This run uses the ASAP7 PDK with modified .lib files. The gates' delay, capacitance and power values were changed, so the results differ from those of the original ASAP7. The other PDK files (.lef, .gds, wire RC) are unchanged.

## src/rtl/hazard_stall_unit_pkg.sv

```systemverilog
// Shared definitions for the hazard/stall unit: FSM state encodings, register constants
// and the default (no-hazard) pipeline control word.
package hazard_stall_unit_pkg;

  typedef enum logic [1:0] {
    ST_RUN      = 2'd0,
    ST_MD_BUSY  = 2'd1,
    ST_MD_DRAIN = 2'd2
  } md_state_e;

  localparam logic [4:0] REG_X0 = 5'd0;

  typedef struct packed {
    logic pc_write_en;
    logic if_id_write_en;
    logic id_ex_hold;
    logic if_id_flush;
    logic id_ex_flush;
    logic ex_mem_bubble;
    logic muldiv_start;
  } hazard_ctrl_t;

  // Pipeline free-running: every stage loads, nothing is squashed.
  localparam hazard_ctrl_t CTRL_IDLE = '{
    pc_write_en:    1'b1,
    if_id_write_en: 1'b1,
    id_ex_hold:     1'b0,
    if_id_flush:    1'b0,
    id_ex_flush:    1'b0,
    ex_mem_bubble:  1'b0,
    muldiv_start:   1'b0
  };

  function automatic logic load_use_hit(
    input logic       mem_read,
    input logic [4:0] rd,
    input logic [4:0] rs1,
    input logic       rs1_used,
    input logic [4:0] rs2,
    input logic       rs2_used
  );
    return mem_read && (rd != REG_X0) &&
           ((rs1_used && (rd == rs1)) || (rs2_used && (rd == rs2)));
  endfunction

endpackage

```

## src/rtl/hazard_stall_unit_if.sv

```systemverilog
// Pipeline-side bundle of the hazard/stall unit. With HAZARD_STATS_EN defined the
// stall/flush/muldiv statistics outputs are added.
interface hazard_stall_unit_if
`ifdef HAZARD_STATS_EN
  #(parameter int STAT_W = 32)
`endif
  ;
  logic [4:0] rs1_label_if_id_o;
  logic [4:0] rs2_label_if_id_o;
  logic       rs1_used_i;
  logic       rs2_used_i;
  logic [4:0] rd_label_id_ex_o;
  logic       mem_read_id_ex_o;
  logic       muldiv_id_ex_o;
  logic       muldiv_done_i;
  logic       branch_taken_ex_i;
  logic       pc_write_en_o;
  logic       if_id_write_en_o;
  logic       id_ex_hold_o;
  logic       if_id_flush_o;
  logic       id_ex_flush_o;
  logic       ex_mem_bubble_o;
  logic       muldiv_start_o;
  logic       muldiv_timeout_o;
`ifdef HAZARD_STATS_EN
  logic [STAT_W-1:0] stall_cycles_o;
  logic [STAT_W-1:0] flush_events_o;
  logic [STAT_W-1:0] muldiv_cycles_o;
`endif

  // Hazard unit side.
  modport master (
    input  rs1_label_if_id_o, rs2_label_if_id_o, rs1_used_i, rs2_used_i,
           rd_label_id_ex_o, mem_read_id_ex_o, muldiv_id_ex_o, muldiv_done_i,
           branch_taken_ex_i,
    output pc_write_en_o, if_id_write_en_o, id_ex_hold_o, if_id_flush_o,
           id_ex_flush_o, ex_mem_bubble_o, muldiv_start_o, muldiv_timeout_o
`ifdef HAZARD_STATS_EN
    , output stall_cycles_o, flush_events_o, muldiv_cycles_o
`endif
  );

  // Pipeline side.
  modport slave (
    output rs1_label_if_id_o, rs2_label_if_id_o, rs1_used_i, rs2_used_i,
           rd_label_id_ex_o, mem_read_id_ex_o, muldiv_id_ex_o, muldiv_done_i,
           branch_taken_ex_i,
    input  pc_write_en_o, if_id_write_en_o, id_ex_hold_o, if_id_flush_o,
           id_ex_flush_o, ex_mem_bubble_o, muldiv_start_o, muldiv_timeout_o
`ifdef HAZARD_STATS_EN
    , input stall_cycles_o, flush_events_o, muldiv_cycles_o
`endif
  );

endinterface

```

## src/rtl/hazard_stall_unit_stats_counters.sv

```systemverilog
// Saturating stall/flush/muldiv-busy event counters; only built with HAZARD_STATS_EN.
`ifdef HAZARD_STATS_EN
module hazard_stats_counters #(
  parameter int STAT_W = 32
) (
  input  logic              clk,
  input  logic              rst,
  input  logic              stall_s,
  input  logic              flush_s,
  input  logic              md_busy_s,
  output logic [STAT_W-1:0] stall_cycles_o,
  output logic [STAT_W-1:0] flush_events_o,
  output logic [STAT_W-1:0] muldiv_cycles_o
);

  logic [STAT_W-1:0] stall_cnt_r;
  logic [STAT_W-1:0] flush_cnt_r;
  logic [STAT_W-1:0] md_cnt_r;

  // Counters stick at all-ones instead of wrapping.
  always_ff @(posedge clk) begin
    if (rst) begin
      stall_cnt_r <= '0;
      flush_cnt_r <= '0;
      md_cnt_r    <= '0;
    end else begin
      if (stall_s && (stall_cnt_r != '1)) stall_cnt_r <= stall_cnt_r + STAT_W'(1);
      if (flush_s && (flush_cnt_r != '1)) flush_cnt_r <= flush_cnt_r + STAT_W'(1);
      if (md_busy_s && (md_cnt_r != '1))  md_cnt_r    <= md_cnt_r + STAT_W'(1);
    end
  end

  assign stall_cycles_o  = stall_cnt_r;
  assign flush_events_o  = flush_cnt_r;
  assign muldiv_cycles_o = md_cnt_r;

endmodule
`endif

```

## src/rtl/hazard_stall_unit.sv

```systemverilog
// Stall/flush decision for load-use, multi-cycle muldiv and taken branches.
// Optional statistics counters are enabled with HAZARD_STATS_EN.
module hazard_stall_unit
  import hazard_stall_unit_pkg::*;
#(
  parameter int MD_TIMEOUT = 40
`ifdef HAZARD_STATS_EN
  , parameter int STAT_W = 32
`endif
) (
  input  logic                clk,
  input  logic                rst,
  hazard_stall_unit_if.master hz
);

  localparam int CNT_W = $clog2(MD_TIMEOUT + 1);
  localparam logic [CNT_W-1:0] CNT_LAST = CNT_W'(MD_TIMEOUT - 1);

  md_state_e         state_r;
  md_state_e         state_nxt_s;
  logic [CNT_W-1:0]  md_cnt_r;
  logic [CNT_W-1:0]  md_cnt_nxt_s;
  logic              timeout_r;
  logic              set_timeout_s;
  logic              load_use_s;
  hazard_ctrl_t      ctrl_s;

  assign load_use_s = load_use_hit(hz.mem_read_id_ex_o, hz.rd_label_id_ex_o,
                                   hz.rs1_label_if_id_o, hz.rs1_used_i,
                                   hz.rs2_label_if_id_o, hz.rs2_used_i);

  // State, busy-cycle counter and sticky timeout flag.
  always_ff @(posedge clk) begin
    if (rst) begin
      state_r   <= ST_RUN;
      md_cnt_r  <= '0;
      timeout_r <= 1'b0;
    end else begin
      state_r   <= state_nxt_s;
      md_cnt_r  <= md_cnt_nxt_s;
      timeout_r <= timeout_r | set_timeout_s;
    end
  end

  // Next state and pipeline controls; reset cycle forces the idle control word.
  always_comb begin
    ctrl_s        = CTRL_IDLE;
    state_nxt_s   = state_r;
    md_cnt_nxt_s  = md_cnt_r;
    set_timeout_s = 1'b0;
    if (rst) begin
      state_nxt_s  = ST_RUN;
      md_cnt_nxt_s = '0;
    end else begin
      case (state_r)
        ST_RUN: begin
          if (hz.muldiv_id_ex_o) begin
            ctrl_s.pc_write_en    = 1'b0;
            ctrl_s.if_id_write_en = 1'b0;
            ctrl_s.id_ex_hold     = 1'b1;
            ctrl_s.ex_mem_bubble  = 1'b1;
            ctrl_s.muldiv_start   = 1'b1;
            state_nxt_s           = ST_MD_BUSY;
            md_cnt_nxt_s          = '0;
          end else if (hz.branch_taken_ex_i) begin
            // The dependant in ID is wrong-path, so load-use is moot here.
            ctrl_s.if_id_flush = 1'b1;
            ctrl_s.id_ex_flush = 1'b1;
          end else if (load_use_s) begin
            ctrl_s.pc_write_en    = 1'b0;
            ctrl_s.if_id_write_en = 1'b0;
            ctrl_s.id_ex_flush    = 1'b1;
          end else begin
            ctrl_s = CTRL_IDLE;
          end
        end
        ST_MD_BUSY: begin
          if (hz.muldiv_done_i) begin
            state_nxt_s  = ST_RUN;
            md_cnt_nxt_s = '0;
          end else if (md_cnt_r == CNT_LAST) begin
            ctrl_s.ex_mem_bubble = 1'b1;
            set_timeout_s        = 1'b1;
            state_nxt_s          = ST_MD_DRAIN;
            md_cnt_nxt_s         = '0;
          end else begin
            ctrl_s.pc_write_en    = 1'b0;
            ctrl_s.if_id_write_en = 1'b0;
            ctrl_s.id_ex_hold     = 1'b1;
            ctrl_s.ex_mem_bubble  = 1'b1;
            md_cnt_nxt_s          = md_cnt_r + CNT_W'(1);
          end
        end
        ST_MD_DRAIN: begin
          state_nxt_s = ST_RUN;
        end
        default: begin
          state_nxt_s  = ST_RUN;
          md_cnt_nxt_s = '0;
        end
      endcase
    end
  end

  assign hz.pc_write_en_o    = ctrl_s.pc_write_en;
  assign hz.if_id_write_en_o = ctrl_s.if_id_write_en;
  assign hz.id_ex_hold_o     = ctrl_s.id_ex_hold;
  assign hz.if_id_flush_o    = ctrl_s.if_id_flush;
  assign hz.id_ex_flush_o    = ctrl_s.id_ex_flush;
  assign hz.ex_mem_bubble_o  = ctrl_s.ex_mem_bubble;
  assign hz.muldiv_start_o   = ctrl_s.muldiv_start;
  assign hz.muldiv_timeout_o = timeout_r;

`ifdef HAZARD_STATS_EN
  hazard_stats_counters #(.STAT_W(STAT_W)) u_stats (
    .clk             (clk),
    .rst             (rst),
    .stall_s         (~ctrl_s.pc_write_en),
    .flush_s         (ctrl_s.if_id_flush),
    .md_busy_s       ((state_r == ST_MD_BUSY) && !rst),
    .stall_cycles_o  (hz.stall_cycles_o),
    .flush_events_o  (hz.flush_events_o),
    .muldiv_cycles_o (hz.muldiv_cycles_o)
  );
`endif

endmodule
```

## src/flat_wrapper.sv

```systemverilog
// flat-port wrapper written by rule: the top's interface ports become plain ports
module hazard_stall_unit_flat import hazard_stall_unit_pkg::*;
#(
  parameter int MD_TIMEOUT = 40

)
  (clk, rst, hz_rs1_label_if_id_o, hz_rs2_label_if_id_o, hz_rs1_used_i, hz_rs2_used_i, hz_rd_label_id_ex_o, hz_mem_read_id_ex_o, hz_muldiv_id_ex_o, hz_muldiv_done_i, hz_branch_taken_ex_i, hz_pc_write_en_o, hz_if_id_write_en_o, hz_id_ex_hold_o, hz_if_id_flush_o, hz_id_ex_flush_o, hz_ex_mem_bubble_o, hz_muldiv_start_o, hz_muldiv_timeout_o);
  hazard_stall_unit_if hz_i ();
  input  logic clk;
  input  logic rst;
  input wire logic [$bits(hz_i.rs1_label_if_id_o)-1:0] hz_rs1_label_if_id_o;
  input wire logic [$bits(hz_i.rs2_label_if_id_o)-1:0] hz_rs2_label_if_id_o;
  input wire logic [$bits(hz_i.rs1_used_i)-1:0] hz_rs1_used_i;
  input wire logic [$bits(hz_i.rs2_used_i)-1:0] hz_rs2_used_i;
  input wire logic [$bits(hz_i.rd_label_id_ex_o)-1:0] hz_rd_label_id_ex_o;
  input wire logic [$bits(hz_i.mem_read_id_ex_o)-1:0] hz_mem_read_id_ex_o;
  input wire logic [$bits(hz_i.muldiv_id_ex_o)-1:0] hz_muldiv_id_ex_o;
  input wire logic [$bits(hz_i.muldiv_done_i)-1:0] hz_muldiv_done_i;
  input wire logic [$bits(hz_i.branch_taken_ex_i)-1:0] hz_branch_taken_ex_i;
  output wire logic [$bits(hz_i.pc_write_en_o)-1:0] hz_pc_write_en_o;
  output wire logic [$bits(hz_i.if_id_write_en_o)-1:0] hz_if_id_write_en_o;
  output wire logic [$bits(hz_i.id_ex_hold_o)-1:0] hz_id_ex_hold_o;
  output wire logic [$bits(hz_i.if_id_flush_o)-1:0] hz_if_id_flush_o;
  output wire logic [$bits(hz_i.id_ex_flush_o)-1:0] hz_id_ex_flush_o;
  output wire logic [$bits(hz_i.ex_mem_bubble_o)-1:0] hz_ex_mem_bubble_o;
  output wire logic [$bits(hz_i.muldiv_start_o)-1:0] hz_muldiv_start_o;
  output wire logic [$bits(hz_i.muldiv_timeout_o)-1:0] hz_muldiv_timeout_o;
  assign hz_i.rs1_label_if_id_o = hz_rs1_label_if_id_o;
  assign hz_i.rs2_label_if_id_o = hz_rs2_label_if_id_o;
  assign hz_i.rs1_used_i = hz_rs1_used_i;
  assign hz_i.rs2_used_i = hz_rs2_used_i;
  assign hz_i.rd_label_id_ex_o = hz_rd_label_id_ex_o;
  assign hz_i.mem_read_id_ex_o = hz_mem_read_id_ex_o;
  assign hz_i.muldiv_id_ex_o = hz_muldiv_id_ex_o;
  assign hz_i.muldiv_done_i = hz_muldiv_done_i;
  assign hz_i.branch_taken_ex_i = hz_branch_taken_ex_i;
  assign hz_pc_write_en_o = hz_i.pc_write_en_o;
  assign hz_if_id_write_en_o = hz_i.if_id_write_en_o;
  assign hz_id_ex_hold_o = hz_i.id_ex_hold_o;
  assign hz_if_id_flush_o = hz_i.if_id_flush_o;
  assign hz_id_ex_flush_o = hz_i.id_ex_flush_o;
  assign hz_ex_mem_bubble_o = hz_i.ex_mem_bubble_o;
  assign hz_muldiv_start_o = hz_i.muldiv_start_o;
  assign hz_muldiv_timeout_o = hz_i.muldiv_timeout_o;
  hazard_stall_unit #(.MD_TIMEOUT(MD_TIMEOUT)) u_core (.clk(clk), .rst(rst), .hz(hz_i));
endmodule
```

## config.mk

```make
export PLATFORM = asap7
export DESIGN_NAME = hazard_stall_unit_flat
export DESIGN_NICKNAME = d
export VERILOG_FILES = /design/src/rtl/hazard_stall_unit_pkg.sv /design/src/rtl/hazard_stall_unit_if.sv /design/src/rtl/hazard_stall_unit_stats_counters.sv /design/src/rtl/hazard_stall_unit.sv /design/src/flat_wrapper.sv
export SDC_FILE = /design/constraint.sdc
export NUM_CORES = 1
export LEC_CHECK = 0
export ABC_CLOCK_PERIOD_IN_PS = 360
export BUFFER_PORTS_ARGS = -buffer_cell BUFx4_ASAP7_75t_R
export CAP_MARGIN = 20
export CORE_MARGIN = 1
export CORE_UTILIZATION = 43
export CORNER = TC
export DETAILED_ROUTE_END_ITERATION = 7
export PLACE_DENSITY = 0.83
export RECOVER_POWER = 25
export SLEW_MARGIN = 20
export SYNTH_ARGS = -nofsm -noshare
export SYNTH_HDL_FRONTEND = slang
export SYNTH_HIERARCHICAL = 1
export SYNTH_MINIMUM_KEEP_SIZE = 0
export SYNTH_SLANG_ARGS = --single-unit
export TC_NLDM_LIB_FILES = /design/modified/asap7sc7p5t_AO_RVT_TT_nldm_211120.lib /design/modified/asap7sc7p5t_INVBUF_RVT_TT_nldm_220122.lib /design/modified/asap7sc7p5t_OA_RVT_TT_nldm_211120.lib /design/modified/asap7sc7p5t_SIMPLE_RVT_TT_nldm_211120.lib /design/modified/asap7sc7p5t_SEQ_RVT_TT_nldm_220123.lib
```

## constraint.sdc

```tcl
# times in ps, capacitances in fF
create_clock -name clk -period 360 [get_ports clk]
set_input_delay 18 -clock clk [delete_from_list [all_inputs] [get_ports clk]]
set_output_delay 18 -clock clk [all_outputs]
set_load 1 [all_outputs]
```

## asap7_excerpts/config.mk

```make
# Some lines of asap7/config.mk
# A value set with ?= is a default, which the design's own settings replace.
export DONT_USE_CELLS          = *x1p*_ASAP7* *xp*_ASAP7*
export DONT_USE_CELLS          += SDF* ICG*
export IO_PLACER_H             ?= M4
export IO_PLACER_V             ?= M5
export MIN_ROUTING_LAYER       ?= M2
export MIN_CLK_ROUTING_LAYER   ?= M4
export MAX_ROUTING_LAYER       ?= M7
```

## asap7_excerpts/tech.lef

```lef
# Some lines of asap7/lef/asap7_tech_1x_201209.lef
LAYER M2
  TYPE ROUTING ;
  DIRECTION HORIZONTAL ;
  WIDTH 0.018 ;
  PITCH 0.045 0.036 ;
END M2
LAYER M3
  TYPE ROUTING ;
  DIRECTION VERTICAL ;
  PITCH 0.036 ;
  WIDTH 0.018 ;
END M3
LAYER M4
  TYPE ROUTING ;
  DIRECTION HORIZONTAL ;
  PITCH 0.048 ;
  WIDTH 0.024 ;
END M4
LAYER M5
  TYPE ROUTING ;
  DIRECTION VERTICAL ;
  PITCH 0.048 ;
  WIDTH 0.024 ;
END M5
LAYER M6
  TYPE ROUTING ;
  DIRECTION HORIZONTAL ;
  PITCH 0.064 ;
  WIDTH 0.032 ;
END M6
LAYER M7
  TYPE ROUTING ;
  DIRECTION VERTICAL ;
  PITCH 0.064 ;
  WIDTH 0.032 ;
  TYPE ROUTING ;
  DIRECTION VERTICAL ;
END M7
# Some lines of asap7/lef/asap7sc7p5t_28_R_1x_220121a.lef
SITE asap7sc7p5t
  CLASS CORE ;
  SIZE 0.054 BY 0.270 ;
END asap7sc7p5t
```

## asap7_excerpts/setRC.tcl

```tcl
# Some lines of asap7/setRC.tcl
# Resistance in kohm and capacitance in fF, per um of wire. Final timing uses extracted values instead.
set_layer_rc -layer M2 -resistance 4.62311E-02 -capacitance 1.84542E-01
set_layer_rc -layer M3 -resistance 3.63251E-02 -capacitance 1.53955E-01
set_layer_rc -layer M4 -resistance 2.03083E-02 -capacitance 1.89434E-01
set_layer_rc -layer M5 -resistance 1.93005E-02 -capacitance 1.71593E-01
set_layer_rc -layer M6 -resistance 1.18619E-02 -capacitance 1.76146E-01
set_layer_rc -layer M7 -resistance 1.25311E-02 -capacitance 1.47030E-01
set_wire_rc -signal -resistance 3.23151E-02 -capacitance 1.73323E-01
set_wire_rc -clock -resistance 5.13971E-02 -capacitance 1.44549E-01
```

## asap7_excerpts/modified/cells.lib

```liberty
/* modified .lib (not the original values) */
/* An excerpt, not the whole library; the values are the modified ones that the flow read. Cells:
   for some kinds of gate, the type with the most total area after synthesis of the first run. It
   also covers part of the worst setup path after synthesis of the first run. Delay tables are given
   for some arcs of that path, cut to the rows and columns near its slews and loads. The other
   tables are samples, cut to their first index points. All files have the units and conditions of
   the first. Other cells, attributes and tables are omitted. */
/* /design/modified/asap7sc7p5t_AO_RVT_TT_nldm_211120.lib (modified) */
library (asap7sc7p5t_AO_RVT_TT_nldm_211120) {
  delay_model : table_lookup;
  capacitive_load_unit (1,ff);
  leakage_power_unit : "1pW";
  time_unit : "1ps";
  voltage_unit : "1V";
  input_threshold_pct_fall : 50;
  input_threshold_pct_rise : 50;
  nom_voltage : 0.7;
  output_threshold_pct_fall : 50;
  output_threshold_pct_rise : 50;
  slew_lower_threshold_pct_fall : 10;
  slew_lower_threshold_pct_rise : 10;
  slew_upper_threshold_pct_fall : 90;
  slew_upper_threshold_pct_rise : 90;
  lu_table_template (delay_template_7x7_x1) {
    variable_1 : input_net_transition;
    variable_2 : total_output_net_capacitance;
  }
  cell (AO21x1_ASAP7_75t_R) {
    area : 0.08748;
    leakage_power () {
      value : 104.346;
    }
    pin (Y) {
      direction : output;
      function : "(A1 * A2) + (B)";
    }
    pin (A1) {
      direction : input;
      capacitance : 0.722832;
    }
    pin (A2) {
      direction : input;
      capacitance : 0.741026;
    }
    pin (B) {
      direction : input;
      capacitance : 0.741958;
    }
  }
  cell (AOI21x1_ASAP7_75t_R) {
    area : 0.11664;
    pin (Y) {
      direction : output;
      function : "(!A1 * !B) + (!A2 * !B)";
      timing () {
        related_pin : "A2";
        timing_sense : negative_unate;
        timing_type : combinational;
        cell_rise (delay_template_7x7_x1) {
          index_1 ("10, 20");
          index_2 ("1.44, 2.88");
          values ( \
            "8.69322, 12.058", \
            "10.3018, 13.6903" \
          );
        }
      }
    }
    pin (A1) {
      direction : input;
      capacitance : 1.44628;
    }
    pin (A2) {
      direction : input;
      capacitance : 1.25228;
    }
    pin (B) {
      direction : input;
      capacitance : 1.47468;
    }
  }
}
/* /design/modified/asap7sc7p5t_INVBUF_RVT_TT_nldm_220122.lib (modified) */
library (asap7sc7p5t_INVBUF_RVT_TT_nldm_211120) {
  lu_table_template (delay_template_7x7_x1) {
    variable_1 : input_net_transition;
    variable_2 : total_output_net_capacitance;
  }
  cell (BUFx2_ASAP7_75t_R) {
    area : 0.0729;
    pin (Y) {
      direction : output;
      function : "A";
      timing () {
        related_pin : "A";
        timing_sense : positive_unate;
        timing_type : combinational;
        cell_rise (delay_template_7x7_x1) {
          index_1 ("10, 20, 40");
          index_2 ("1.44, 2.88");
          values ( \
            "17.4231, 20.4454", \
            "20.4311, 23.4738", \
            "25.4188, 28.5568" \
          );
        }
      }
    }
    pin (A) {
      direction : input;
      capacitance : 0.619764;
    }
  }
  cell (BUFx6f_ASAP7_75t_R) {
    area : 0.1458;
    leakage_power () {
      value : 540.239;
    }
    pin (Y) {
      direction : output;
      function : "A";
      timing () {
        related_pin : "A";
        timing_sense : positive_unate;
        timing_type : combinational;
        cell_fall (delay_template_7x7_x1) {
          index_1 ("10, 20");
          index_2 ("2.88, 5.76, 11.52, 23.04");
          values ( \
            "16.2709, 18.3413, 21.8073, 27.9911", \
            "19.5596, 21.6006, 25.067, 31.236" \
          );
        }
      }
    }
    pin (A) {
      direction : input;
      capacitance : 1.39533;
    }
  }
  cell (INVx1_ASAP7_75t_R) {
    area : 0.04374;
    leakage_power () {
      value : 33.2532;
    }
    pin (Y) {
      direction : output;
      function : "!A";
      timing () {
        related_pin : "A";
        timing_sense : negative_unate;
        timing_type : combinational;
        cell_rise (delay_template_7x7_x1) {
          index_1 ("5, 10");
          index_2 ("0.72, 1.44");
          values ( \
            "4.00615, 5.70792", \
            "5.04563, 6.73722" \
          );
        }
      }
    }
    pin (A) {
      direction : input;
      capacitance : 0.570334;
    }
  }
}
/* /design/modified/asap7sc7p5t_OA_RVT_TT_nldm_211120.lib (modified) */
library (asap7sc7p5t_OA_RVT_TT_nldm_211120) {
  lu_table_template (delay_template_7x7_x1) {
    variable_1 : input_net_transition;
    variable_2 : total_output_net_capacitance;
  }
  cell (OA21x2_ASAP7_75t_R) {
    area : 0.10206;
    leakage_power () {
      value : 199.161;
    }
    pin (Y) {
      direction : output;
      function : "(A1 * B) + (A2 * B)";
      timing () {
        related_pin : "A1";
        timing_sense : positive_unate;
        timing_type : combinational;
        cell_rise (delay_template_7x7_x1) {
          index_1 ("5, 10, 20");
          index_2 ("1.44, 2.88, 5.76");
          values ( \
            "14.5141, 17.0518, 21.4563", \
            "15.5606, 18.0966, 22.4957", \
            "17.8384, 20.3359, 24.7427" \
          );
        }
      }
    }
    pin (A1) {
      direction : input;
      capacitance : 0.626793;
    }
    pin (A2) {
      direction : input;
      capacitance : 0.660927;
    }
    pin (B) {
      direction : input;
      capacitance : 0.647099;
    }
  }
}
/* /design/modified/asap7sc7p5t_SIMPLE_RVT_TT_nldm_211120.lib (modified) */
library (asap7sc7p5t_SIMPLE_RVT_TT_nldm_211120) {
  lu_table_template (delay_template_7x7_x1) {
    variable_1 : input_net_transition;
    variable_2 : total_output_net_capacitance;
  }
  power_lut_template (power_template_7x7_x1) {
    variable_1 : input_transition_time;
    variable_2 : total_output_net_capacitance;
  }
  cell (AND2x2_ASAP7_75t_R) {
    area : 0.08748;
    leakage_power () {
      value : 95.863;
    }
    pin (Y) {
      direction : output;
      function : "(A * B)";
      internal_power () {
        related_pin : "B";
        rise_power (power_template_7x7_x1) {
          index_1 ("5, 10, 20");
          index_2 ("1.44, 2.88, 5.76");
          values ( \
            "0.131323, 0.137268, 0.143356", \
            "0.128786, 0.134666, 0.140894", \
            "0.124217, 0.12763, 0.13306" \
          );
        }
      }
    }
    pin (A) {
      direction : input;
      capacitance : 0.521992;
    }
    pin (B) {
      direction : input;
      capacitance : 0.568428;
    }
  }
  cell (AND5x1_ASAP7_75t_R) {
    area : 0.11664;
    pin (Y) {
      direction : output;
      function : "(A * B * C * D * E)";
      timing () {
        related_pin : "C";
        timing_sense : positive_unate;
        timing_type : combinational;
        cell_fall (delay_template_7x7_x1) {
          index_1 ("5, 10");
          index_2 ("5.76, 11.52, 23.04");
          values ( \
            "31.964, 47.9306, 79.7163", \
            "33.3857, 49.3578, 81.1453" \
          );
        }
      }
    }
    pin (A) {
      direction : input;
      capacitance : 0.55669;
    }
    pin (B) {
      direction : input;
      capacitance : 0.505075;
    }
    pin (C) {
      direction : input;
      capacitance : 0.504073;
    }
    pin (D) {
      direction : input;
      capacitance : 0.505627;
    }
    pin (E) {
      direction : input;
      capacitance : 0.545426;
    }
  }
  cell (NAND2x1_ASAP7_75t_R) {
    area : 0.08748;
    leakage_power () {
      value : 74.8131;
    }
    pin (Y) {
      direction : output;
      function : "(!A) + (!B)";
      timing () {
        related_pin : "A";
        timing_sense : negative_unate;
        timing_type : combinational;
        cell_rise (delay_template_7x7_x1) {
          index_1 ("5, 10, 20");
          index_2 ("0.72, 1.44");
          values ( \
            "6.74512, 8.67185", \
            "7.86013, 9.8501", \
            "10.238, 12.1904" \
          );
        }
      }
    }
    pin (A) {
      direction : input;
      capacitance : 1.12881;
    }
    pin (B) {
      direction : input;
      capacitance : 1.12898;
    }
  }
  cell (NOR2x1_ASAP7_75t_R) {
    area : 0.08748;
    leakage_power () {
      value : 64.009;
    }
    pin (Y) {
      direction : output;
      function : "(!A * !B)";
      timing () {
        related_pin : "A";
        timing_sense : negative_unate;
        timing_type : combinational;
        cell_rise (delay_template_7x7_x1) {
          index_1 ("5, 10");
          index_2 ("0.72, 1.44, 2.88");
          values ( \
            "6.7422, 8.78036, 12.7955", \
            "7.83449, 9.88874, 13.9248" \
          );
        }
      }
    }
    pin (A) {
      direction : input;
      capacitance : 1.00136;
    }
    pin (B) {
      direction : input;
      capacitance : 1.01718;
    }
  }
  cell (OR3x1_ASAP7_75t_R) {
    area : 0.08748;
    pin (Y) {
      direction : output;
      function : "(A) + (B) + (C)";
      timing () {
        related_pin : "B";
        timing_sense : positive_unate;
        timing_type : combinational;
        cell_fall (delay_template_7x7_x1) {
          index_1 ("10, 20");
          index_2 ("0.72, 1.44, 2.88");
          values ( \
            "17.1424, 19.2937, 22.8564", \
            "18.5797, 20.7319, 24.2926" \
          );
        }
      }
    }
    pin (A) {
      direction : input;
      capacitance : 0.751216;
    }
    pin (B) {
      direction : input;
      capacitance : 0.702389;
    }
    pin (C) {
      direction : input;
      capacitance : 0.702752;
    }
  }
  cell (OR4x1_ASAP7_75t_R) {
    area : 0.10206;
    leakage_power () {
      value : 81.7207;
    }
    pin (Y) {
      direction : output;
      function : "(A) + (B) + (C) + (D)";
      timing () {
        related_pin : "D";
        timing_sense : positive_unate;
        timing_type : combinational;
        cell_fall (delay_template_7x7_x1) {
          index_1 ("5, 10");
          index_2 ("0.72, 1.44");
          values ( \
            "22.0044, 24.4469", \
            "22.6108, 25.0457" \
          );
        }
      }
    }
    pin (A) {
      direction : input;
      capacitance : 0.757142;
    }
    pin (B) {
      direction : input;
      capacitance : 0.700856;
    }
    pin (C) {
      direction : input;
      capacitance : 0.695677;
    }
    pin (D) {
      direction : input;
      capacitance : 0.720385;
    }
  }
  cell (XNOR2x2_ASAP7_75t_R) {
    area : 0.16038;
    leakage_power () {
      value : 175.037;
    }
    pin (Y) {
      direction : output;
      function : "(A * B) + (!A * !B)";
      timing () {
        related_pin : "A";
        timing_sense : positive_unate;
        timing_type : combinational;
        when : "B";
        cell_rise (delay_template_7x7_x1) {
          index_1 ("5, 10, 20");
          index_2 ("1.44, 2.88, 5.76");
          values ( \
            "14.0768, 16.4524, 20.5322", \
            "14.819, 17.1943, 21.2749", \
            "16.2641, 18.6316, 22.697" \
          );
        }
      }
      internal_power () {
        related_pin : "B";
        when : "!A";
        rise_power (power_template_7x7_x1) {
          index_1 ("5, 10");
          index_2 ("1.44, 2.88");
          values ( \
            "0.308505, 0.313443", \
            "0.306011, 0.310744" \
          );
        }
      }
    }
    pin (A) {
      direction : input;
      capacitance : 1.27418;
    }
    pin (B) {
      direction : input;
      capacitance : 1.23186;
    }
  }
}
/* /design/modified/asap7sc7p5t_SEQ_RVT_TT_nldm_220123.lib (modified) */
library (asap7sc7p5t_SEQ_RVT_TT_nldm_220123) {
  lu_table_template (delay_template_7x7) {
    variable_1 : input_net_transition;
    variable_2 : total_output_net_capacitance;
  }
  power_lut_template (passive_power_template_7x1) {
    variable_1 : input_transition_time;
  }
  cell (DFFHQNx1_ASAP7_75t_R) {
    area : 0.2916;
    leakage_power () {
      value : 289.469;
    }
    pin (QN) {
      direction : output;
      function : "IQN";
      timing () {
        related_pin : "CLK";
        timing_sense : non_unate;
        timing_type : rising_edge;
        cell_fall (delay_template_7x7) {
          index_1 ("5, 10, 20");
          index_2 ("2.88, 5.76, 11.52");
          values ( \
            "31.8302, 38.5404, 49.6815", \
            "32.7689, 39.4793, 50.6176", \
            "34.5353, 41.2474, 52.3896" \
          );
        }
      }
    }
    pin (CLK) {
      direction : input;
      capacitance : 0.669378;
      internal_power () {
        when : "(!D * !QN)";
        fall_power (passive_power_template_7x1) {
          index_1 ("5, 10");
          values ( \
            "0.378732, 0.376467" \
          );
        }
      }
    }
    pin (D) {
      direction : input;
      capacitance : 0.787939;
    }
    ff (IQN,IQNN) {
      clocked_on : "CLK";
      next_state : "!D";
    }
  }
}
```

(results with the modified .lib)
Word-level counts from Yosys, hierarchy flattened
Cells that the tools add are included.
- add/subtract/negate cells: 1
- eq/ne operators: 7
- muxes and demuxes: 27
- bitwise operators: 2
- reduce and logical (&&, ||, !) cells: 9
- operator list (kind ; count):
    6-bit 2-to-1 mux ; 3
    6-bit case mux with 3 select lines ; 1
    2-bit 2-to-1 mux ; 8
    3-bit 2-to-1 mux ; 4
    5-bit equality test ; 2
    1-bit 2-to-1 mux ; 7
    7-bit 2-to-1 mux ; 1
    6-bit by 1-bit adder with 6-bit output (second input constant) ; 1
    6-bit equality test (second input constant) ; 1
    3-bit case mux with 2 select lines ; 1
    5-bit nonzero test ; 1
    1-bit logical AND ; 4
    2-bit case mux with 2 select lines ; 1
    2-bit AND reduction ; 2
    3-bit by 2-bit != test with 1-bit output (second input constant) ; 1
    2-bit by 1-bit equality test with 1-bit output (second input constant) ; 1
    2-bit equality test (second input constant) ; 1
    2-bit logical NOT ; 1
    2-bit != test (second input constant) ; 1
    1-bit case mux with 2 select lines ; 1
    1-bit logical OR ; 1
    1-bit NOT ; 1
    1-bit OR ; 1
- register bits after elaboration: 9
- input bits: 23
- output and inout bits: 8

Logic depth before layout (Yosys ltp)
Gate-level depths: netlist of the first run.
- depth after elaboration: 9
- depth in mapped cells: 6
- mapped depth without buffers: 4

Worst setup path before layout of the first run
Ideal clock, no wire load.
- kind: flip-flop to output port
- start point: reg u_core.state_r[0]
- end point: out hz_pc_write_en_o
- data arrival time: 139.1 ps
- setup slack: 202.9 ps
- cell stages (with the launch flop): 7
- path through: DFFHQNx1 BUFx6f OR3x1 OR4x1 AND5x1 AOI21x1 BUFx2
- cells in the longest elaborated chain, start to end: 3
- elaborated cells on any way between the ends: 4
- those cells by class: 1 x eq/ne; 2 x mux; 1 x reduce/logical
- RTL lines (what ; RTL line ; text):
    from (decl) ; hazard_stall_unit.sv:19 ; md_state_e state_r;
    from (signal assigned) ; hazard_stall_unit.sv:39 ; state_r <= state_nxt_s;
    2-bit by 1-bit equality test with 1-bit output / 2-bit logical NOT (equally long branches) ; hazard_stall_unit.sv:55 ; case (state_r)
    3-bit case mux with 2 select lines (*) ; hazard_stall_unit.sv:55 ;
    7-bit 2-to-1 mux (*) ; hazard_stall_unit.sv:51 ; if (rst) begin
    to (decl) ; flat_wrapper.sv:20 ; output wire logic [$bits(hz_i.pc_write_en_o)-1:0] hz_pc_write_en_o;
Every way passes the cells marked *; elsewhere a longest branch is shown, timed or not.

Final worst setup path of the first run
- start point: reg u_core.state_r[0]
- end point: out hz_if_id_write_en_o
- cells in the longest elaborated chain, start to end: 3
- elaborated cells on any way between the ends: 4
- those cells by class: 1 x eq/ne; 2 x mux; 1 x reduce/logical
- RTL lines (what ; RTL line ; text):
    2-bit by 1-bit equality test with 1-bit output / 2-bit logical NOT (equally long branches) ; hazard_stall_unit.sv:55 ;
    3-bit case mux with 2 select lines (*) ; hazard_stall_unit.sv:55 ;
    7-bit 2-to-1 mux (*) ; hazard_stall_unit.sv:51 ;
    to (decl) ; flat_wrapper.sv:21 ; output wire logic [$bits(hz_i.if_id_write_en_o)-1:0] hz_if_id_write_en_o;
Marked as above.

The excerpt's cells in the synthesized netlist of the first run
- instances and area (cell ; count ; area (µm²)):
    DFFHQNx1 ; 9 ; 2.624
    XNOR2x2 ; 13 ; 2.085
    AND2x2 ; 7 ; 0.612
    AO21x1 ; 6 ; 0.525
    OR4x1 ; 4 ; 0.408
    INVx1 ; 8 ; 0.350
    OA21x2 ; 2 ; 0.204
    NAND2x1 ; 2 ; 0.175
    OR3x1 ; 2 ; 0.175
    BUFx6f ; 1 ; 0.146
    AND5x1 ; 1 ; 0.117
    AOI21x1 ; 1 ; 0.117
    NOR2x1 ; 1 ; 0.087
    BUFx2 ; 1 ; 0.073
    other types (13) ; 23 ; 2.581
    total ; 81 ; 10.279

Slew, load and delay along the worst setup path after synthesis of the first run
Ideal clock, no wire load.
- kind: flip-flop to output port
- clock arrival at the launching flip-flop: 0.0 ps
- arc by arc (cell ; arc ; edge in and out ; input transition (ps) ; fanout ; output load (fF) ; arc delay (ps) ; output arrival (ps)):
    DFFHQNx1 ; CLK -> QN ; rise -> fall ; 0.0 ; 3 ; 2.90 ; 30.9 ; 30.9
    BUFx6f ; A -> Y ; fall -> fall ; 19.0 ; 10 ; 7.62 ; 22.4 ; 53.3
    OR3x1 ; B -> Y ; fall -> fall ; 12.4 ; 1 ; 0.72 ; 17.5 ; 70.8
    OR4x1 ; D -> Y ; fall -> fall ; 7.2 ; 1 ; 0.49 ; 21.5 ; 92.3
    AND5x1 ; C -> Y ; fall -> fall ; 7.4 ; 1 ; 1.25 ; 20.2 ; 112.5
    AOI21x1 ; A2 -> Y ; fall -> rise ; 10.9 ; 2 ; 1.62 ; 9.3 ; 121.7
    BUFx2 ; A -> Y ; rise -> rise ; 12.9 ; 1 ; 1.00 ; 17.4 ; 139.1
- data arrival time: 139.1 ps
- required time: 342.0 ps
- setup slack: 202.9 ps

(results with the modified .lib)
==> impl_results.md, run 1 <==
- Status: complete, no violations
- Final ANT Viol Nets: 0
- Max_cap viols: 0
- Finish-stage setup viols: 0
- Overall routing resource usage: about 5.7%
- Clock sinks: 9
- WL M3: between 100 and 150 um
- M4 Wirelength: around 13 um
- Kind of critical path: flop to output port
- DR vias/cell: 5.86
- Post-synth top cells: XNOR2x2, DFFHQNx1, INVx1
- Clock share of power: 33.8%
- Synth Instances: 81
- Share of layout cells above drive strength 1: 56.3%
- Comb pwr share: about 31%
- Worst Hold Class: primary input to flop
- Root Driver: BUFx2
- Clock buffer depth: 2
- Setup bufs post-CTS: 0
- Fin. max-slew vios: 0
- Drt pass-1 iters: 2
- Die W: about 7 um
- Synth unique cells: 27
- RSZ-0062 raised after global routing: false
- Final core utilization: 64.3%
- Routed length on M2: 72 um
- Final Hold Viols: 0
- RR Endpoint: u_core/md_cnt_r[5]$_SDFFE_PP0P_
- Starting Density: 46.1%
- CTS buffer count: 3
- Most common cell in the netlist: XNOR2x2
- Sw Ratio: 38.2%
- # DRC: 0
- Ys flop type: DFFHQNx1
- Port buffer count: 30
- CTS tree: built
- Top-Level Pins: 31
- # H-tree levels: 1
- Clock Skews: 2.29 ps
- ANT cells: 0
- Cell Area, Synth: 10.3 um^2
- Placed Cells: 142
- Final cell count without fillers: between 100 and 150
- Critical path origin: u_core/state_r[0]$_SDFFE_PP0P_
- Post-Route WL: 207 um
- Clk pin slew, worst setup/hold paths: 20 ps
- Setup crit start kind: flop
- PwrDens: 4270 mW/mm^2
- Switching pwr: 23.4 uW
- Total Power: 61.3 uW
- Largest area contributor in the netlist: DFFHQNx1
- Final nets: 136
- First-pass GRT wire length: 348 um
- Cts hold-fix bufs: 0
- Relative slew slack: 82.9%
- Clk Latency, worst-skew pair: 38 ps
- Syn_area_per_cell: 0.127 um^2
- FF-to-FF setup slack: 218 ps
- Post_cts resized: 0
- Grt total ovfl: 0
- Seq/Total Area, Yosys: 25.5%
- FF+latch count, synth: 9
- Initial DRC Count: 6
- Crit path time final: 204 ps
- Worst Path Required: 342 ps
- Sequential Power Share: around a third
- Post-route setup TNS: 0 ps
- CP Capture Type: output port
- Ys async rst share: 0%
- CP Capture Point: hz_if_id_write_en_o
- Dpl hpwl: 183 um
- GP Congestion: roughly 0.5
- Peak supply drop: 1.80 mV
- Vias: around 860
- Core Rows: 17
- Critical Path AT: 186 ps
- Wire per inst: 1.42 um
- Die area: 47.5 um^2
- Reg2reg start: u_core/state_r[0]$_SDFFE_PP0P_
- P&R area growth vs syn: 39.6%
- Fin crit share: 56.6%
- Achievable Freq: 4910 MHz
- Top post-synthesis cells by area: DFFHQNx1, XNOR2x2, AND2x2
- Die Y: 6.89 um
- Number of global-route vias before repair: 841
- Core Box Area: 22.3 um^2
- Worst-path maximum fanout: 12
- Largest net degree at the start of global routing: 13
- Worst slew pin tran: 54.6 ps
- Syn nets: 104
- P_leak: 0.0132 uW
- Cell depth of the worst flop-to-flop path: 4
- Yosys warning total: 33
- Internal power: 37.9 uW
- Post-synth top area share: 25.5%
-- routing by layer --
layer | up-vias | GRT usage (%) | part of all wire [%]
M5 | 0 | 3.68 | 8.7
M2 | 432 | 10.5 | 35
M7 | - | 0 | 0
M1 | 344 | - | -
M4 | 31 | 2.49 | 6.3
M6 | 0 | 0 | 0
M3 | 48 | 11.2 | 49
-- critical path: stages, from the launching register on --
cell,delay (ps)
DFFHQNx1,51
AND2x2,24
AND3x1,28
AO21x2,14
AOI21x1,6
BUFx4,24
-- sequential cells by signal (all words and copies together), names as in the netlist --
signal and cells:
u_core/state_r 2, u_core/hz.muldiv_timeout_o 1, u_core/md_cnt_r 6
-- logic make-up (layout without fill, tap and decap cells) --
kind of cell,Yosys count,in the layout,share of synthesized area [%]
AO/OA/AOI/OAI,16,16,17.9
XOR/XNOR,14,14,21.8
buffers and inverters,12,43,6.95
flip-flops,9,9,25.5
AND/OR/NAND/NOR,30,30,27.8
-- worst min-delay path by stage --
stage	start	to	slack [ps]	depth (start not counted)
after floorplan	rst	u_core/hz.muldiv_timeout_o$_SDFF_PP0_	30	2
after global placement	u_core/hz.muldiv_timeout_o$_SDFF_PP0_	u_core/hz.muldiv_timeout_o$_SDFF_PP0_	36	2
after detailed placement	u_core/hz.muldiv_timeout_o$_SDFF_PP0_	u_core/hz.muldiv_timeout_o$_SDFF_PP0_	36	2
after CTS	rst	u_core/md_cnt_r[1]$_SDFFE_PP0P_	12	3
after global routing	rst	u_core/hz.muldiv_timeout_o$_SDFF_PP0_	11	3
final	rst	u_core/md_cnt_r[1]$_SDFFE_PP0P_	12	3
-- placed cells by master (no fill, tap or decap), types with 3 or more instances in the layout --
cell type and n:
OR4x1 4, AND3x1 6, INVx1 8, BUFx2 3, AOI211x1 3, DFFHQNx1 9
AO21x1 6, XNOR2x2 13, AND4x1 4, BUFx4 31, AND2x2 7
-- through the flow --
stage	hold slack (ps)	setup slack, ps	instance area [um^2]
after floorplan	30.1	203	10.3
final	12.1	156	14.3
after global placement	36.1	200	14.0
after CTS	11.7	156	14.3
after detailed placement	35.6	198	14.0
after global routing	11.1	150	14.3
-- power groups by stage --
stage | clock [uW] | sequential (uW) | combinational [uW]
global route | 22.0 | 21.6 | 20.1
detailed placement | 0 | 22.3 | 19.2
CTS | 20.9 | 21.5 | 19.2
global placement | 0 | 22.2 | 18.9
finish | 20.7 | 21.5 | 19.1
floorplan | 0 | 21.1 | 12.2
-- final cells by class --
cell class	instances	area [um^2]
well taps	34	0.991
clock buffers	4	0.321
multi-input cells	60	6.94
flip-flops and latches	9	2.62
fillers	120	7.96
repair buffers	30	3.06
inverters	9	0.408
Note: power is estimated with default switching activity, not from simulation.
==> run 2, diff against run 1 <==
--- a/config.mk
+++ b/config.mk
@@ -5,14 +5,14 @@
 export SDC_FILE = /design/constraint.sdc
 export NUM_CORES = 1
 export LEC_CHECK = 0
-export ABC_CLOCK_PERIOD_IN_PS = 360
+export ABC_CLOCK_PERIOD_IN_PS = 171
 export BUFFER_PORTS_ARGS = -buffer_cell BUFx4_ASAP7_75t_R
 export CAP_MARGIN = 20
 export CORE_MARGIN = 1
 export CORE_UTILIZATION = 43
 export CORNER = TC
 export DETAILED_ROUTE_END_ITERATION = 7
-export PLACE_DENSITY = 0.83
+export PLACE_DENSITY = 0.86
 export RECOVER_POWER = 25
 export SLEW_MARGIN = 20
 export SYNTH_ARGS = -nofsm -noshare
==> constraint.sdc (replaced) <==
# times in ps, capacitances in fF
create_clock -name clk -period 171 [get_ports clk]
set_input_delay 8.55 -clock clk [delete_from_list [all_inputs] [get_ports clk]]
set_output_delay 8.55 -clock clk [all_outputs]
set_load 1 [all_outputs]
(results with the modified .lib)
==> run 2 against run 1 <==
Compared with the run above:
- final area grew 7.2%
- largest power group is now combinational logic
- sequential cell count is the same
- sequential power grew 110%
- total power grew 120%
- the flow now finishes with violations (setup timing)
- register-to-register slack lost 200 ps
- clock skew grew 0.42 ps
- combinational power grew 130%
- setup slack lost 160 ps
- via count grew 5.6%
- highest routed layer unchanged
- die area is the same
- critical path type unchanged
==> impl_results.md, run 2 (synthesis results as in run 1) <==
- Status: finished with violations
- Failing checks: setup timing
- Setup crit start kind: flop
- Sequential Area: 2.64 um^2
- Cell depth of the worst flop-to-flop path: 6
- Largest net degree at the start of global routing: 11
- CTS buffer count: 3
- Finish-stage setup viols: 3
- Commonest non-fill, non-tap cell in the layout: BUFx4
- Final Hold Viols: 0
- Max reg flops: 6
- Kind of critical path: flop to output port
- Clock buffer depth: 2
- Fin crit share: 103%
- Critical Path AT: between 150 and 200 ps
- Vias: 903
- Post-Route WL: 241 um
- Commonest cells after routing, fill and taps aside: BUFx4, XNOR2x2, INVx1, DFFHQNx1
- Fin. max-slew vios: 0
- PwrDens: 8610 mW/mm^2
- Final ANT Viol Nets: 0
- Achievable Freq: 5660 MHz
- Dpl hpwl: 184 um
- Clock Skews: 2.70 ps
- # H-tree levels: 1
- CP max stage cell: DFFHQNx2
- Worst slew pin tran: 44.7 ps
- Hold Path Sink: u_core/hz.muldiv_timeout_o$_SDFF_PP0_
- Drt pass-1 iters: 2
- Hold depth: 4
- P_leak: 0.0157 uW
- Worst Path Required: 162 ps
- Relative slew slack: a little under nine tenths
- Worst Hold Class: primary input to flop
- Slowest stage delay, CP: 41 ps
- ANT cells: 0
- Share of layout cells above drive strength 1: 62.0%
- Die area: 47.5 um^2
- Clock sinks: 9
- Overall routing resource usage: 6.41%
- Die Y: 6.89 um
- Final nets: 145
- Critical path origin: u_core/state_r[0]$_SDFFE_PP0P_
- Worst-path maximum fanout: 6
- Die W: about 6.9 um
- Peak supply drop: 4.70 mV
- RSZ-0062 raised after global routing: true
- Min-delay src: rst
- Wire per inst: 1.55 um
- GP Congestion: 0.505
- Area occupied by multi-input gates: roughly 7.1 um^2
- Port buffer count: 30
- Core Rows: 17
- FF-to-FF setup slack: 14 ps
- RR Endpoint: u_core/md_cnt_r[5]$_SDFFE_PP0P_
- Top-Level Pins: 31
- Grt total ovfl: 0
- Biggest register: u_core/md_cnt_r
- Number of fill cells: 117
- Placed Cells: 143
- Reg2reg start: u_core/state_r[1]$_SDFFE_PP0P_
- Initial DRC Count: 12
- CP Cell Sequence: OR3x1 > OR4x1 > AND5x1 > AOI21x1 > BUFx4f
- P&R area growth vs syn: 49.6%
- DR vias/cell: 5.83
- CTS tree: built
- First-pass GRT wire length: 391 um
- Post-Place Setup Slack: ~30 ps
- Number of global-route vias before repair: 948
- Max_cap viols: 0
- Crit path time final: 177 ps
- Clk Latency, worst-skew pair: 39 ps
- CP Capture Type: output port
- Root Driver: BUFx2
- Post-route setup slack: -5.57 ps
- Starting Density: 46.1%
- Clk pin slew, worst setup/hold paths: 23 ps
- Final cell count without fillers: roughly 160
- Core Box Area: ~22 um^2
- # DRC: 0
[run 2: power breakdown]
group / switching, uW / leakage (uW) / internal (uW)
sequential: 2.25 / 0.00256 / 41.9
combinational: 21.8 / 0.0128 / 22.8
clock: 31.3 / 0.000337 / 12.4
[run 2: critical path, delay by kind of cell (launching register included)]
kind / cells / cell delay [ps]
AND/OR/NAND/NOR: 3 / 59
flip-flops: 1 / 41
buffers and inverters: 1 / 17
AO/OA/AOI/OAI: 1 / 11
[run 2: through the flow]
stage	TNS, ps	util [%]	hold slack (ps)	area [um^2]	total power (uW)
floorplan	0	-	20.7	10.3	70.1
global placement	0	63.3	36.3	14.1	87.3
detailed placement	0	63.3	36.2	14.1	87.9
CTS	-13.4	68.1	13.8	15.2	133
global route	-26.6	69.0	14.4	15.4	137
finish	-11.7	69.0	15.1	15.4	132
[run 2: worst max-delay path by stage]
stage / end / slack, ps / depth (start not counted)
after CTS: hz_if_id_write_en_o / -7 / 5
after detailed placement: hz_if_id_write_en_o / 30 / 5
after global routing: hz_if_id_write_en_o / -11 / 5
after global placement: hz_if_id_write_en_o / 31 / 5
final: hz_if_id_write_en_o / -6 / 5
after floorplan: hz_pc_write_en_o / 23 / 6
[run 2: repair_timing]
action                                  4_1_cts  5_1_grt
hold endpoints to repair                      1        0
hold buffers                                  1        0
pin swaps                                     5        1
setup buffers                                 6        1
endpoints found under the setup margin        4        4
resized for setup                             6        1
[run 2: area by class of cell]
type	count	share of cell area, %
clock inverters	1	0.569
multi-input cells	60	46.4
clock buffers	3	1.42
well taps	34	6.45
flip-flops and latches	9	17.2
inverters	9	2.65
repair buffers	39	25.4
[run 2: layer usage]
layer,track usage (%),wire (um)
M2,12.5,82
M3,11.6,114
M4,3.34,20
M5,4.29,23
M6,0,0
M7,0,0
==> run 3, diff against run 2 <==
--- a/config.mk
+++ b/config.mk
@@ -5,6 +5,7 @@
 export SDC_FILE = /design/constraint.sdc
 export NUM_CORES = 1
 export LEC_CHECK = 0
+export ABC_AREA = 1
 export ABC_CLOCK_PERIOD_IN_PS = 171
 export BUFFER_PORTS_ARGS = -buffer_cell BUFx4_ASAP7_75t_R
 export CAP_MARGIN = 20
@@ -12,7 +13,7 @@
 export CORE_UTILIZATION = 43
 export CORNER = TC
 export DETAILED_ROUTE_END_ITERATION = 7
-export PLACE_DENSITY = 0.86
+export PLACE_DENSITY = 0.85
 export RECOVER_POWER = 25
 export SLEW_MARGIN = 20
 export SYNTH_ARGS = -nofsm -noshare
(results with the modified .lib)
==> run 3 against run 2 <==
Compared with the run above:
- the run now ends clean
- highest routed layer unchanged
- via count down 5.6%
- clock power about the same
- worst hold slack worse by 7.8 ps
==> impl_results.md, run 3 <==
- CP Capture Type: output port
- Synth Instances: a little over 90
- PwrDens: 8380 mW/mm^2
- Post-route cell area: 16.3 um^2
- Root Driver: BUFx2
- Vias: 852
- Area occupied by multi-input gates: between 7 and 8 um^2
- GP Congestion: 0.480
- Sw Ratio: a little over 40%
- Overall routing resource usage: about 5.4%
- Largest net degree at the start of global routing: 7
- Max_cap viols: 0
- Commonest non-fill, non-tap cell in the layout: BUFx4
- Worst Hold Class: primary input to flop
- CTS buffer count: 3
- Ys async rst share: 0%
- Clock buffer depth: 2
- Crit-path leading delay family: simple AND/OR/NAND/NOR gates
- P_leak: 0.0162 uW
- Worst Path Required: 162 ps
- Die area: 49.7 um^2
- Drt pass-1 iters: 2
- Final cell count without fillers: ~170
- Final ANT Viol Nets: 0
- Yosys warning total: 33
- Setup crit start kind: flop
- Placed Cells: 155
- Routed length on M2: 79 um
- Number of fill cells: ~120
- CP max stage cell: DFFHQNx1
- Clock Skews: 2.30 ps
- Share of layout cells above drive strength 1: 55.3%
- WP buf/inv: 2
- Cell Area, Synth: 11.0 um^2
- Top post-synthesis cells by area: DFFHQNx1, XOR2x2, NOR2x1
- Core Rows: 18
- CTS tree: built
- Syn nets: between 100 and 150
- Fin crit share: 97.9%
- Largest area contributor in the netlist: DFFHQNx1
- Number of global-route vias before repair: 883
- Top-Level Pins: 31
- Clock share of power: between 30% and 40%
- Fin. max-slew vios: 0
- Post-Route WL: between 200 and 250 um
- RSZ-0062 raised after global routing: true
- Sequential Area: 2.62 um^2
- Switching pwr: 56.0 uW
- Die W: 7.05 um
- Biggest register: u_core/md_cnt_r
- Kind of critical path: flop to output port
- Wire per inst: 1.27 um
- Grt total ovfl: 0
- Sequential Power Share: 31.8%
- Clk pin slew, worst setup/hold paths: 20 ps
- Worst slew pin tran: 41.0 ps
- Syn_area_per_cell: 0.121 um^2
- Slowest stage delay, CP: 33 ps
- Achievable Freq: 5970 MHz
- Ys flop type: DFFHQNx1
- Finish-stage setup viols: 0
- FF+latch count, synth: 9
- # H-tree levels: 1
- Die Y: about 7.1 um
- Post-synth top cells: INVx1, NOR2x1, XOR2x2
- Relative slew slack: 87.2%
- DP Area: 14.9 um^2
- Post-synth top area share: between 20% and 30%
- Port buffer count: 30
- CP Cell Sequence: INVx2 > OR3x1 > OR2x6 > NAND2x2 > AOI211x1 > NAND2x1 > BUFx4f
- Synth unique cells: 29
- Comb pwr share: about 36%
- Seq/Total Area, Yosys: 23.9%
- Clk Latency, worst-skew pair: between 30 and 40 ps
- WL M3: 99 um
- Final Hold Viols: 0
- Initial DRC Count: 11
- Final nets: 156
- Clock sinks: 9
- Peak supply drop: 2.44 mV
- DR vias/cell: 5.07
- # DRC: 0
- Most common cell in the netlist: INVx1
- Starting Density: 45.0%
- Worst-path maximum fanout: 3
- Max reg flops: 6
- Status: complete, no violations
- Cts hold-fix bufs: 0
- ANT cells: 0
- Core Box Area: 24.4 um^2
- P&R area growth vs syn: 48.1%
- Crit path time final: 167 ps
- Critical Path AT: 159 ps
- Commonest cells after routing, fill and taps aside: BUFx4, INVx1, NOR2x1
- M4 Wirelength: 20 um
- Internal power: 80.1 uW
- Dpl hpwl: 174 um
- First-pass GRT wire length: 343 um
- Post-route setup TNS: 0 ps
-- run 3: cell count changes after synthesis, moves of 5 or more --
cell     before  now
AND2x2        7    1
AND3x1        6    1
INVx1         8   16
NOR2x1        1   11
NOR2x2        0    5
XNOR2x2      13    0
XOR2x2        1   10
-- run 3: area by class of cell --
class / instances / area share, %
Clock buffer: 4 / 1.97
Timing Repair Buffer: 39 / 23.9
Tap cell: 36 / 6.46
Inverter: 20 / 6.01
Sequential cell: 9 / 16.1
Multi-Input combinational cell: 60 / 45.6
-- run 3: worst min-delay path, cell delays in order --
cell    delay [ps]
BUFx4           22
INVx2            8
AO21x2          15
-- run 3: path summary, 6_finish.rpt --
check,startpoint,end,slack (ps),cells past startpoint
max,u_core/md_cnt_r[4]$_SDFFE_PP0P_,hz_pc_write_en_o,4,7
min,rst,u_core/hz.muldiv_timeout_o$_SDFF_PP0_,7,3
max reg2reg,u_core/state_r[1]$_SDFFE_PP0P_,u_core/md_cnt_r[5]$_SDFFE_PP0P_,23,9
min reg2reg,u_core/hz.muldiv_timeout_o$_SDFF_PP0_,u_core/hz.muldiv_timeout_o$_SDFF_PP0_,37,2
-- run 3: cells by family after synthesis --
group,count (synthesis),synth area share (%)
AND/OR/NAND/NOR,35,35.6
buffers and inverters,22,10.1
AO/OA/AOI/OAI,14,14.2
XOR/XNOR,11,16.2
flip-flops,9,23.9
-- run 3: repair_timing --
| action | 4_1_cts | 5_1_grt |
|---|---|---|
| pin swaps | 3 | 3 |
| setup endpoints to repair | 2 | 3 |
| cloned | 0 | 0 |
| setup buffers | 4 | 5 |
| resized for setup | 1 | 5 |
-- run 3: per-stage QoR --
stage	setup slack [ps]	hold WS [ps]	util, %	power (uW)
global placement	34.9	36.7	61.2	92.0
detailed placement	34.1	37.5	61.2	92.6
floorplan	40.2	21.1	-	74.6
finish	3.58	7.29	66.6	136
CTS	0.477	6.12	64.0	136
global route	-2.41	5.80	66.6	142
-- run 3: power groups by stage --
stage / combinational, uW / sequential (uW) / clock [uW]
finish: 48.9 / 43.3 / 44.0
global route: 51.3 / 43.3 / 47.2
CTS: 48.4 / 43.3 / 44.5
detailed placement: 47.5 / 45.1 / 0
global placement: 46.9 / 45.1 / 0
floorplan: 29.5 / 45.0 / 0
-- run 3: metal layers --
| metal | share of wire, % | global-route usage [%] | vias up |
|---|---|---|---|
| M4 | 9.4 | 2.09 | 13 |
| M2 | 37 | 10.7 | 433 |
| M6 | 0 | 0 | 0 |
| M1 | - | - | 361 |
| M7 | 0 | 0 | - |
| M5 | 7.0 | 3.16 | 0 |
| M3 | 46 | 10.5 | 45 |
